===== src/rtl/ring_osc_meter.sv =====
// ring_osc_meter: measures the frequency of a free-running ring oscillator.
// The block enables the ring and lets it settle for WARMUP cycles. It then
// counts synchronized rising edges of ring_tap over a gate window of
// gate_cycles clk cycles, and presents the count on a valid/ready port.
// Optional build macro: RING_METER_CONTINUOUS_EN. When it is defined, the
// block re-arms after each result handshake instead of returning to idle.
module ring_osc_meter #(
  parameter int GATE_W  = 16,
  parameter int COUNT_W = 20,
  parameter int WARMUP  = 64
) (
  input  logic               clk,
  input  logic               rst_n,
  input  logic               start,
  input  logic               abort,
  input  logic [GATE_W-1:0]  gate_cycles,
  input  logic               ring_tap,
  output logic               ring_en,
  output logic               busy,
  output logic [COUNT_W-1:0] result,
  output logic               result_valid,
  input  logic               result_ready,
  output logic               overflow
);

  localparam int WARM_W = (WARMUP > 2) ? $clog2(WARMUP) : 2;
  localparam logic [WARM_W-1:0]  WARM_INIT = WARM_W'(WARMUP - 1);
  localparam logic [COUNT_W-1:0] COUNT_MAX = {COUNT_W{1'b1}};

  typedef enum logic [1:0] {
    S_IDLE   = 2'd0,
    S_WARMUP = 2'd1,
    S_GATE   = 2'd2,
    S_DONE   = 2'd3
  } state_t;

  state_t              state_q;
  logic [GATE_W-1:0]   gate_len_q;
  logic [GATE_W-1:0]   gate_len_d;
  logic [GATE_W-1:0]   gate_cnt_q;
  logic [WARM_W-1:0]   warm_cnt_q;
  logic [COUNT_W-1:0]  edge_cnt_q;
  logic                overflow_q;
  logic                ring_en_q;
  logic                busy_q;
  logic                valid_q;
  logic [2:0]          tap_sync_q;
  logic [2:0]          tap_sync_d;
  logic                tap_rise;

  // Two synchronizer stages, then a third stage holding the previous sample.
  assign tap_sync_d = {tap_sync_q[1:0], ring_tap};
  assign tap_rise   = tap_sync_q[1] & ~tap_sync_q[2];

  // A window length of zero would make no sense, so it is measured as one.
  assign gate_len_d = (gate_cycles == '0) ? GATE_W'(1) : gate_cycles;

  // Tap synchronizer runs in every state so its history is always fresh.
  always_ff @(posedge clk or negedge rst_n) begin
    if (!rst_n) begin
      tap_sync_q <= 3'b000;
    end else begin
      tap_sync_q <= tap_sync_d;
    end
  end

  // Measurement FSM, with its counters and registered outputs.
  always_ff @(posedge clk or negedge rst_n) begin
    if (!rst_n) begin
      state_q    <= S_IDLE;
      gate_len_q <= '0;
      gate_cnt_q <= '0;
      warm_cnt_q <= '0;
      edge_cnt_q <= '0;
      overflow_q <= 1'b0;
      ring_en_q  <= 1'b0;
      busy_q     <= 1'b0;
      valid_q    <= 1'b0;
    end else if (abort) begin
      state_q   <= S_IDLE;
      ring_en_q <= 1'b0;
      busy_q    <= 1'b0;
      valid_q   <= 1'b0;
    end else begin
      case (state_q)
        S_IDLE: begin
          ring_en_q <= 1'b0;
          busy_q    <= 1'b0;
          valid_q   <= 1'b0;
          if (start) begin
            gate_len_q <= gate_len_d;
            warm_cnt_q <= WARM_INIT;
            state_q    <= S_WARMUP;
            ring_en_q  <= 1'b1;
            busy_q     <= 1'b1;
          end
        end
        S_WARMUP: begin
          // Edges seen while the ring settles are discarded.
          edge_cnt_q <= '0;
          if (warm_cnt_q == '0) begin
            overflow_q <= 1'b0;
            gate_cnt_q <= gate_len_q - GATE_W'(1);
            state_q    <= S_GATE;
          end else begin
            warm_cnt_q <= warm_cnt_q - WARM_W'(1);
          end
        end
        S_GATE: begin
          if (tap_rise) begin
            if (edge_cnt_q == COUNT_MAX) begin
              overflow_q <= 1'b1;
            end else begin
              edge_cnt_q <= edge_cnt_q + COUNT_W'(1);
            end
          end
          if (gate_cnt_q == '0) begin
            state_q   <= S_DONE;
            ring_en_q <= 1'b0;
            valid_q   <= 1'b1;
          end else begin
            gate_cnt_q <= gate_cnt_q - GATE_W'(1);
          end
        end
        S_DONE: begin
          if (result_ready) begin
            valid_q <= 1'b0;
`ifdef RING_METER_CONTINUOUS_EN
            // Re-arm with the same window; ring_en was low in DONE, which
            // gives the ring a one-cycle restart.
            warm_cnt_q <= WARM_INIT;
            state_q    <= S_WARMUP;
            ring_en_q  <= 1'b1;
            busy_q     <= 1'b1;
`else
            state_q <= S_IDLE;
            busy_q  <= 1'b0;
`endif
          end
        end
        default: begin
          state_q   <= S_IDLE;
          ring_en_q <= 1'b0;
          busy_q    <= 1'b0;
          valid_q   <= 1'b0;
        end
      endcase
    end
  end

  assign ring_en      = ring_en_q;
  assign busy         = busy_q;
  assign result       = edge_cnt_q;
  assign result_valid = valid_q;
  assign overflow     = overflow_q;

endmodule


===== config.mk =====
export PLATFORM = asap7
export DESIGN_NAME = ring_osc_meter
export DESIGN_NICKNAME = d
export VERILOG_FILES = /design/src/rtl/ring_osc_meter.sv
export SDC_FILE = /design/constraint.sdc
export NUM_CORES = 1
export LEC_CHECK = 0
export BUFFER_PORTS_ARGS = -buffer_cell BUFx4_ASAP7_75t_R
export CORE_AREA = 3 3 15.4 15.6
export CORNER = BC
export DETAILED_ROUTE_END_ITERATION = 7
export DIE_AREA = 0 0 18.4 18.6
export MAX_ROUTING_LAYER = M5
export PLACE_DENSITY = 0.64
export SYNTH_ARGS = -nofsm -noshare
export SYNTH_HDL_FRONTEND = slang
export SYNTH_SLANG_ARGS = --single-unit

===== constraint.sdc =====
# times in ps, capacitances in fF
create_clock -name clk -period 280 [get_ports clk]
set_input_delay 42 -clock clk [delete_from_list [all_inputs] [get_ports clk]]
set_output_delay 42 -clock clk [all_outputs]
set_load 5 [all_outputs]

# Yosys cells after proc, flatten, opt, wreduce, memory -nomap -nowiden
# Cells that the tools add are included.
[word_totals]
ff_bits = 67
input_bits = 22
out_inout_bits = 24
word_cells = 80
[classes]
addsub = 4
eq_ne = 15
mux = 30
bitwise_logic = 3
n_reduce_logical = 18
[ops]
columns = ["operator", "count"]
rows = [
  ["16-bit two-way mux", 3],
  ["20-bit two-way mux", 2],
  ["20-bit case mux with 2 select lines", 1],
  ["16-bit zero test", 2],
  ["16-bit case mux with 2 select lines", 1],
  ["16-bit by 1-bit subtractor with 16-bit output, second input constant", 2],
  ["20-bit by 1-bit adder with 20-bit output, second input constant", 1],
  ["20-bit equality test, second input constant", 1],
  ["4-bit AND reduction", 4],
  ["2-bit inequality test, second input constant", 7],
  ["6-bit two-way mux", 2],
  ["3-bit inequality test, second input constant", 4],
  ["6-bit case mux with 2 select lines", 1],
  ["1-bit two-way mux", 10],
  ["2-bit two-way mux", 5],
  ["2-bit case mux with 4 select lines", 1],
  ["6-bit zero test", 1],
  ["1-bit case mux with 2 select lines", 3],
  ["3-bit AND reduction", 2],
  ["3-bit nonzero test", 2],
  ["6-bit by 1-bit subtractor with 6-bit output, second input constant", 1],
  ["5-bit AND reduction", 1],
  ["2-bit equality test, second input constant", 2],
  ["2-bit AND reduction", 2],
  ["other kinds (7)", 9],
]

# Depth between registers and ports, before layout
# Gate-level depths: netlist of run 1.
[depth]
depth_word = 4
mapped_depth = 9
depth_no_buf = 7

# Worst setup path after synthesis of run 1
# OpenSTA, ideal clock, no wires.
[synth_timing]
path_kind = "flip-flop to flip-flop"
startpoint = "reg edge_cnt_q[0], in the netlist result[0]"
endpoint = "reg edge_cnt_q[4], in the netlist result[4]"
arrival_ps = 254.1
required_time_ps = 265.1
setup_slack_ps = 11.0
path_stages_with_launch = 10
path_buffers = 3
cell_sequence = "DFFASRHQNx1 > OR4x2 > OR4x1 > BUFx6f > OR4x1 > BUFx6f > OAI21x1 > BUFx6f > AO21x1 > AO32x2"
[synth_via]
elab_chain_len = 4
elab_cells_between_ends = 7
[synth_lines]
columns = ["element", "line_no", "source"]
rows = [
  ["start: declaration", "42", "logic [COUNT_W-1:0] edge_cnt_q;"],
  ["start signal: assignment", "114", "edge_cnt_q <= edge_cnt_q + COUNT_W'(1);"],
  ["20-bit by 1-bit adder with 20-bit output", "114", ""],
  ["20-bit two-way mux", "111", "if (edge_cnt_q == COUNT_MAX) begin"],
  ["20-bit two-way mux", "110", "if (tap_rise) begin"],
  ["20-bit case mux with 2 select lines", "85", "case (state_q)"],
]
# Several ways; a longest one is shown, not always the timed one. The select of a mux whose other input is x is not followed.
# A chain may end at the register's enable or synchronous reset.

# Worst setup path after layout of run 1
[layout_timing]
startpoint = "reg edge_cnt_q[0], in the netlist result[0]"
endpoint = "reg edge_cnt_q[18], in the netlist result[18]"
# Same word-level chain as after synthesis.

==> out/metrics.yaml, run 1 <==
final_layout:
  fin_nets: 575
  fill_cells: 801
  drive_above_1_share_pct: 24.37
  syn2layout_area_growth_pct: 18.96
  antenna_cells: 0
clock_network:
  clockBufferDepth: 2
  clk_latency_ps: 48
  cts_sinks: 67
  cts_buffers: 9
  cts_htree_levels: 3
  cts_tree: "built"
  clkTransAtPathRegs_ps: 18
  cts_root_buf: "BUFx4"
floorplanning:
  dieWidth_um: 18.40
  start_util_pct: 39.78
  io_pins: 46
  dieArea_sq_um: 342.2
  fp.coreArea_sq_um: 150.2
  rows: 45
  die_h_um: 18.60
synth:
  synth_top_cell_area_share_pct: 42.50
  yosysTopAreaCell: "DFFASRHQNx1"
  yosys.cell_count.top_type: "DFFASRHQNx1"
  synth_commonest_cells: "DFFASRHQNx1 (67), AO21x1 (53), INVx1 (51)"
  syn_area_per_cell_sq_um: 0.1352
  ys_seq_elements: 67
  syn_area_sq_um: 59.76
  async_flop_share_pct: 100.0
  synth_warnings: 1
  yosys-top-cells-area: "DFFASRHQNx1 (42%), AO21x1 (7.8%), NOR2x1 (4.2%)"
  synth.distinct_cells: 37
  syn_inst: 442
  yosysSeqAreaShare_pct: 42.50
  synth_ff_type: "DFFASRHQNx1"
sta:
  max-slew-margin-rel_pct: 54.66
  finalWorstSetupSlack_ps: 19.91
  fin_crit_ps: 260.1
  whs_ps: 10.31
  rsz0062_at_grt: "false"
  finalHoldViolations: 0
  timing.fmax_mhz: 3845
  slew_violations: 0
  min_period_over_period_pct: 92.89
  finalClockSkew_ps: 3.654
  finalSetupViolations: 0
  finalSetupTns_ps: 0
  worst_slew_pin_slew_ps: 145.1
power_and_ir_drop:
  p_sw_uw: 273.7
  power_frac_clock_pct: 36.5
  switching_share_pct: 32.27
  power_density_nw_per_um2: 11930
  p_int_uw: 574.4
  power_frac_seq_pct: 40.7
  pwr-share-comb_pct: 22.8
  p_leak_nw: 36.33
  vdd_drop_max_mv: 2.658
detailed_routing:
  wl_um: 1331
  drc: 0
  via_count: 4469
  dr.pass1.iters: 4
  postRouteAntennaNets: 0
  drt_iter0_markers: 80
  drt-wirelength-per-cell_um: 2.054
  viasPerCell: 6.897
outcome:
  status: "complete, no violations"
hold_path:
  hp-class: "in -> reg"
worst_setup_path:
  required_ps: 323
  critPathCaptureType: "flop"
  path_max_fanout: 17
  worstSetupStartpointType: "flop"
  critical_path_class: "reg -> reg"
  cp.arrival_ps: 303
global_route:
  grt_usage_pct: 6.074
  grt-ovfl-total: 0
  grt_max_degree: 68
  grt_pass1_vias: 4131
  grt_pass1_wl_um: 2099
job:
  drv_cap: 0
placement:
  port_buffers: 45
  gp_congestion: 0.5881
  post-place-ws_ps: 23.19
  dpl.hpwl_um: 985.4
[path summary, 6_finish.rpt]
path / startpoint / to / slack, ps / cells past startpoint
setup / recovery: result[0] / result[18] / 20 / 7
hold / removal: ring_tap / tap_sync_q[0] / 10 / 2
setup reg to reg: result[0] / result[18] / 20 / 7
hold reg to reg: tap_sync_q[0] / tap_sync_q[1] / 32 / 1
max in group asynchronous: rst_n / gate_len_q[2] / 229 / 1
min in group asynchronous: rst_n / result_valid / 13 / 1
[sequential cells by signal, summed over array words and instances (netlist names)]
register / cells
gate_len_q: 16
state_q: 2
ring_en: 1
overflow: 1
gate_cnt_q: 16
result_valid: 1
tap_sync_q: 3
warm_cnt_q: 6
busy: 1
result: 20
[metrics by stage]
stage | total power, mW | std cells | utilization (%) | area (sq um)
detailed placement | 0.5446 | 631 | 45.92 | 68.99
floorplan | 0.5068 | 508 | - | 62.65
CTS | 0.8504 | 648 | 47.32 | 71.09
global placement | 0.5424 | 631 | 45.92 | 68.99
global route | 0.8763 | 648 | 47.32 | 71.09
finish | 0.8481 | 648 | 47.32 | 71.09
[what timing repair did]
action | 4_1_cts | 5_1_grt
hold buffers | 1 | 0
gates resized for setup | 0 | 0
hold endpoints to repair | 1 | 0
setup buffers | 0 | 0
[power by group through the flow]
stage               clock network [mW]  registers, mW  logic (mW)
floorplan                            0          0.345       0.161
global placement                     0          0.352       0.191
detailed placement                   0          0.352       0.192
CTS                              0.312          0.345       0.193
global route                     0.325          0.348       0.204
finish                           0.309          0.345       0.193
[cell type report]
class	count	area, sq um	area share, %
Tie cell	67	2.931	4.122
Inverter	51	2.231	3.138
Tap cell	90	2.624	3.692
Clock buffer	14	1.866	2.625
Clock inverter	2	0.1604	0.2256
Timing Repair Buffer	59	5.919	8.326
Multi-Input combinational cell	298	29.96	42.15
Sequential cell	67	25.40	35.73
[per-layer routing]
layer  track usage, %  routed length, um  vias to the layer above
M6                  -                  0                        0
M7                  -                  0                        -
M3              8.837                624                      223
M5              1.182                 23                        0
M2              10.86                562                     2509
M4              1.826                121                       24
M1                  -                  -                     1713
[worst max-delay path, stage by stage (launching register included)]
cell and delay, ps:
DFFASRHQNx1 55, OR4x2 36, OR4x1 30, OR4x1 44, OA21x2 38, NAND2x1 23, OR3x1 18, OAI21x1 8
[logic make-up after synthesis]
kind of cell    synth area share (%)
xor+xnor                       1.073
flops                          42.50
compound gates                 25.03
buf+inv                        7.294
other cells                  0.07319
simple gates                   24.03
[placed cells by master, fill, tap and decap left out, types with 3 or more instances in the layout]
cell type    count
OA21x2          22
OR4x1           20
AO32x1           8
AOI21x1         10
AOI22x1          4
AO32x2           4
BUFx12           3
AND2x2          14
OR2x2            5
AO22x1           3
OR3x1           21
DFFASRHQNx1     67
NAND2x1         27
BUFx4           54
OAI21x1         17
NOR2x1          29
AND3x1          25
AOI211x1         4
OA211x2          8
AND4x1           5
AO21x1          53
XNOR2x2          3
BUFx3           11
TIEHIx1         67
OR5x1            3
INVx1           51
Power figures use the tool's default switching activity.
==> run 2, diff against run 1 <==
ABC_AREA = 1   (was not set)
CORE_AREA = 3 3 16.3 16.5   (was 3 3 15.4 15.6)
DIE_AREA = 0 0 19.3 19.5   (was 0 0 18.4 18.6)
RECOVER_POWER = 25   (was not set)
==> out/metrics.yaml, run 2 <==
placement:
  gp_congestion: 0.5872
  place_area_sq_um: 79.07
  port_buffers: 45
  dpl.hpwl_um: 1131
detailed_routing:
  drc: 0
  postRouteAntennaNets: 0
  via_count: 4732
  viasPerCell: 6.403
  wl_um: 1422
  drt_iter0_markers: 104
  drt-wirelength-per-cell_um: 1.924
  dr.pass1.iters: 3
synth:
  synth_comb_area_leader: "simple AND/OR/NAND/NOR gates"
  synth.distinct_cells: 33
  async_flop_share_pct: 100.0
  synthSimpleGateAreaFrac_pct: 34.56
  synth_compound_area_share_pct: 19.93
  synth-xor-area-share_pct: 2.536
  synth_ff_type: "DFFASRHQNx1"
  syn_area_per_cell_sq_um: 0.1346
  yosys-top-cells-area: "DFFASRHQNx1 (37%), NAND2x1 (12%), OAI21x1 (9.1%)"
  syn_inst: 517
  synth_adder_area_share_pct: 0
  syn_area_sq_um: 69.58
  synth_warnings: 1
  yosysSeqAreaShare_pct: 36.50
  ys_seq_elements: 67
  synth_top_cell_area_share_pct: 36.50
  yosysTopAreaCell: "DFFASRHQNx1"
  yosys.cell_count.top_type: "NAND2x1"
  synth_commonest_cells: "NAND2x1 (98), DFFASRHQNx1 (67), NOR2x1 (56)"
final_layout:
  multi_input_area_sq_um: 39.67
  syn2layout_area_growth_pct: 16.22
  final_cell_mix: "NAND2x1 (98), DFFASRHQNx1 (67), TIEHIx1 (67)"
  antenna_cells: 0
  post-route-cell-area_sq_um: 80.86
  final_common_cell: "NAND2x1"
  drive_above_1_share_pct: 23.56
  largest_reg_flops: 20
  fin_nets: 658
  fill_cells: 886
  seqCellArea_sq_um: 25.40
hold_path:
  holdPathStages: 2
  min_to: "tap_sync_q[0]"
  hp-class: "in -> reg"
  min_from: "ring_tap"
sta:
  finalSetupTns_ps: 0
  min_period_over_period_pct: 91.85
  worst_slew_pin_slew_ps: 231.5
  rsz0062_at_grt: "false"
  finalSetupViolations: 0
  fin_crit_ps: 257.2
  finalClockSkew_ps: 3.329
  finalHoldViolations: 0
  max-slew-margin-rel_pct: 27.65
  timing.fmax_mhz: 3888
  slew_violations: 0
floorplanning:
  start_util_pct: 39.75
  fp.coreArea_sq_um: 175.0
  dieWidth_um: 19.30
  rows: 49
  io_pins: 46
  dieArea_sq_um: 376.4
  die_h_um: 19.50
worst_setup_path:
  reg2reg_from: "state_q[1]"
  critPathCaptureType: "flop"
  rrSetupSlack_ps: 23
  worstSetupPathDepth: 9
  cp.arrival_ps: 292
  required_ps: 315
  path_max_fanout: 20
  cp_cell_sequence: "BUFx3 > NOR2x2 > NAND2x1 > NAND2x1 > NAND2x1 > NOR2x1 > NAND2x1 > XOR2x2 > OA21x2"
  crit_top_cell: "NAND2x1"
  path_delay_family: "simple AND/OR/NAND/NOR gates"
  r2r-end: "gate_cnt_q[8]"
  worst-path-buf-inv: 1
  cp_slowest_cell: "DFFASRHQNx1"
  slowest_delay_ps: 51
  critical_path_class: "reg -> reg"
  reg2reg_depth: 9
  worstSetupStartpointType: "flop"
outcome:
  status: "complete, no violations"
clock_network:
  cts_buffers: 9
  post_cts_resized: 0
  clkTransAtPathRegs_ps: 17
  hold_buffers: 1
  cts_root_buf: "BUFx4"
  clk_latency_ps: 48
  clockBufferDepth: 2
  cts_htree_levels: 3
  post-cts-setup-buffer-count: 0
  cts_sinks: 67
  cts_tree: "built"
global_route:
  grt-ovfl-total: 0
  grt_pass1_vias: 4431
  grt_usage_pct: 6.077
  grt_pass1_wl_um: 2280
  grt_max_degree: 68
power_and_ir_drop:
  power_density_nw_per_um2: 23980
  p_leak_nw: 42.03
  finalPower_mw: 1.939
  vdd_drop_max_mv: 5.376
job:
  drv_cap: 0
run 2: worst register-to-register path: stages, from the launching register on:
cell,delay (ps)
DFFASRHQNx1,51
BUFx3,38
NOR2x2,26
NAND2x1,19
NAND2x1,19
NAND2x1,14
NOR2x1,17
NAND2x1,19
XOR2x2,27
OA21x2,15
run 2: where the power goes:
group	switching, mW	total (mW)	internal (mW)
combinational	0.652	1.09	0.439
clock	0.144	0.272	0.128
sequential	0.121	0.576	0.455
total	0.917	1.94	1.02
run 2: cell families after synthesis:
family	count (synthesis)
simple gates	245
compound gates	126
flops	67
buf+inv	67
xor+xnor	11
other cells	1
run 2: final cells by class:
cell class / count / share of cell area [%]
clock inverter: 5 / 0.5229
multi-input combinational: 382 / 49.06
clock buffer: 11 / 1.641
sequential: 67 / 31.41
timing repair buffer: 60 / 7.393
inverter: 49 / 2.813
tie: 67 / 3.624
tap: 98 / 3.534
run 2: worst max-delay path by stage:
stage | slack (ps) | end | from
6_report | 23 | gate_cnt_q[8] | state_q[1]
2_1_floorplan | 55 | gate_cnt_q[7] | state_q[1]
3_5_place_dp | 27 | gate_cnt_q[8] | state_q[1]
5_1_grt | 14 | gate_cnt_q[8] | state_q[1]
3_3_place_gp | 29 | gate_cnt_q[8] | state_q[1]
4_1_cts | 24 | gate_cnt_q[8] | state_q[1]
run 2: layer usage:
layer  vias up  wire length [um]  track usage [%]
M1        1858                 -                -
M2        2655               567            10.28
M3         165               703            9.257
M4          54                87            1.327
M5           0                64            1.833
M6           0                 0                -
M7           -                 0                -
run 2: per-stage QoR:
step / hold slack (ps) / setup WS [ps] / cells / utilization [%]
CTS: 6.014 / 23.93 / 739 / 46.21
floorplan: 25.10 / 54.93 / 583 / -
finish: 8.145 / 22.83 / 739 / 46.20
global route: 5.078 / 14.36 / 739 / 46.20
detailed placement: 31.30 / 26.65 / 722 / 45.17
global placement: 31.00 / 28.88 / 722 / 45.17
==> run 3, diff against run 2 <==
ABC_AREA = 0   (was 1)
CORE_AREA = 3 3 15.4 15.6   (was 3 3 16.3 16.5)
DIE_AREA = 0 0 18.4 18.6   (was 0 0 19.3 19.5)
==> out/metrics.yaml, run 3 (synthesis results as in run 1) <==
power_and_ir_drop:
  p_leak_nw: 36.29
  vdd_drop_max_mv: 2.659
  power_density_nw_per_um2: 11940
detailed_routing:
  drc: 0
  viasPerCell: 6.897
  drt_iter0_markers: 80
  drt-wirelength-per-cell_um: 2.054
  via_count: 4469
  dr.pass1.iters: 4
  wl_um: 1331
  postRouteAntennaNets: 0
clock_network:
  post-cts-setup-buffer-count: 0
  clockBufferDepth: 2
  cts_sinks: 67
  clkTransAtPathRegs_ps: 18
  cts_root_buf: "BUFx4"
  cts_htree_levels: 3
  clk_latency_ps: 48
  cts_buffers: 9
  cts_tree: "built"
hold_path:
  min_to: "tap_sync_q[0]"
  hp-class: "in -> reg"
  holdPathStages: 2
  min_from: "ring_tap"
global_route:
  grt_max_degree: 68
  grt-ovfl-total: 0
  grt_pass1_wl_um: 2099
  grt_pass1_vias: 4131
  grt_usage_pct: 6.074
worst_setup_path:
  required_ps: 323
  cp_slowest_cell: "DFFASRHQNx1"
  rrSetupSlack_ps: 20
  cp.arrival_ps: 303
  crit_top_cell: "OR4x1"
  critPathLaunch: "result[0]"
  path_delay_family: "simple AND/OR/NAND/NOR gates"
  reg2reg_from: "result[0]"
  slowest_delay_ps: 55
  reg2reg_depth: 7
  path_max_fanout: 17
  worstSetupStartpointType: "flop"
  critical_path_class: "reg -> reg"
  r2r-end: "result[18]"
  cp_cell_sequence: "OR4x2 > OR4x1 > OR4x1 > OA21x2 > NAND2x1 > OR3x1 > OAI21x1"
  critPathCaptureType: "flop"
  worst-path-buf-inv: 0
final_layout:
  final_cell_mix: "DFFASRHQNx1 (67), TIEHIx1 (67), AO21x1 (53), BUFx4 (53), INVx1 (51)"
  final_util_pct: 47.30
  syn2layout_area_growth_pct: 18.91
  antenna_cells: 0
  largest_reg_flops: 20
  stdcell_count: 648
  drive_above_1_share_pct: 24.37
  fin_nets: 575
sta:
  finalSetupViolations: 0
  finalSetupTns_ps: 0
  fin_crit_ps: 260.1
  min_period_over_period_pct: 92.89
  timing.fmax_mhz: 3845
  finalClockSkew_ps: 3.654
  max-slew-margin-rel_pct: 25.86
  finalWorstSetupSlack_ps: 19.91
  worst_slew_pin_slew_ps: 237.2
  rsz0062_at_grt: "false"
  slew_violations: 0
  finalHoldViolations: 0
  whs_ps: 10.31
floorplanning:
  die_h_um: 18.60
  fp.coreArea_sq_um: 150.2
  dieWidth_um: 18.40
  dieArea_sq_um: 342.2
  start_util_pct: 39.78
  rows: 45
  io_pins: 46
job:
  drv_cap: 0
placement:
  dp.cells: 631
  port_buffers: 45
  gp_congestion: 0.5881
  dpl.hpwl_um: 985.4
  post-place-ws_ps: 23.19
outcome:
  status: "complete, no violations"
run 3: cell types whose count changed in the layout (fill, tap and decap cells not counted), moves of 17 or more:
cell,change
NAND3x1,-17
OAI21x1,-37
AO21x1,+24
NOR2x1,-27
OR3x1,+20
NAND2x1,-71
run 3: how the worst max path moves through the flow:
| stage | endpoint | depth (start not counted) |
|---|---|---|
| detailed placement | result[18] | 7 |
| global route | result[18] | 7 |
| finish | result[18] | 7 |
| floorplan | result[4] | 9 |
| CTS | result[18] | 7 |
| global placement | result[18] | 7 |
run 3: through the flow:
stage | area [sq um] | power (mW)
6_report | 71.06 | 0.8483
3_5_place_dp | 68.99 | 0.5446
5_1_grt | 71.06 | 0.8766
3_3_place_gp | 68.99 | 0.5424
4_1_cts | 71.09 | 0.8504
2_1_floorplan | 62.65 | 0.5068
run 3: power by group:
group	switching [mW]	internal [mW]
combinational	0.0989	0.0944
sequential	0.0381	0.308
clock	0.137	0.173
run 3: layer usage:
layer	GRT usage (%)	vias to the layer above	wire length, um
M7	-	-	0
M6	-	0	0
M5	1.182	0	23
M4	1.826	24	121
M3	8.837	223	624
M2	10.86	2509	562
M1	-	1713	-
run 3: area by class of cell:
type / count / area (sq um)
fill: 801 / 79.18
multi-input combinational: 298 / 29.96
sequential: 67 / 25.40
timing repair buffer: 59 / 5.890
tie: 67 / 2.931
tap: 90 / 2.624
inverter: 51 / 2.231
clock buffer: 14 / 1.866
clock inverter: 2 / 0.1604
run 3: repair_timing:
item	4_1_cts	5_1_grt
resized for setup	0	0
hold buffers	1	0
hold endpoints to repair	1	0
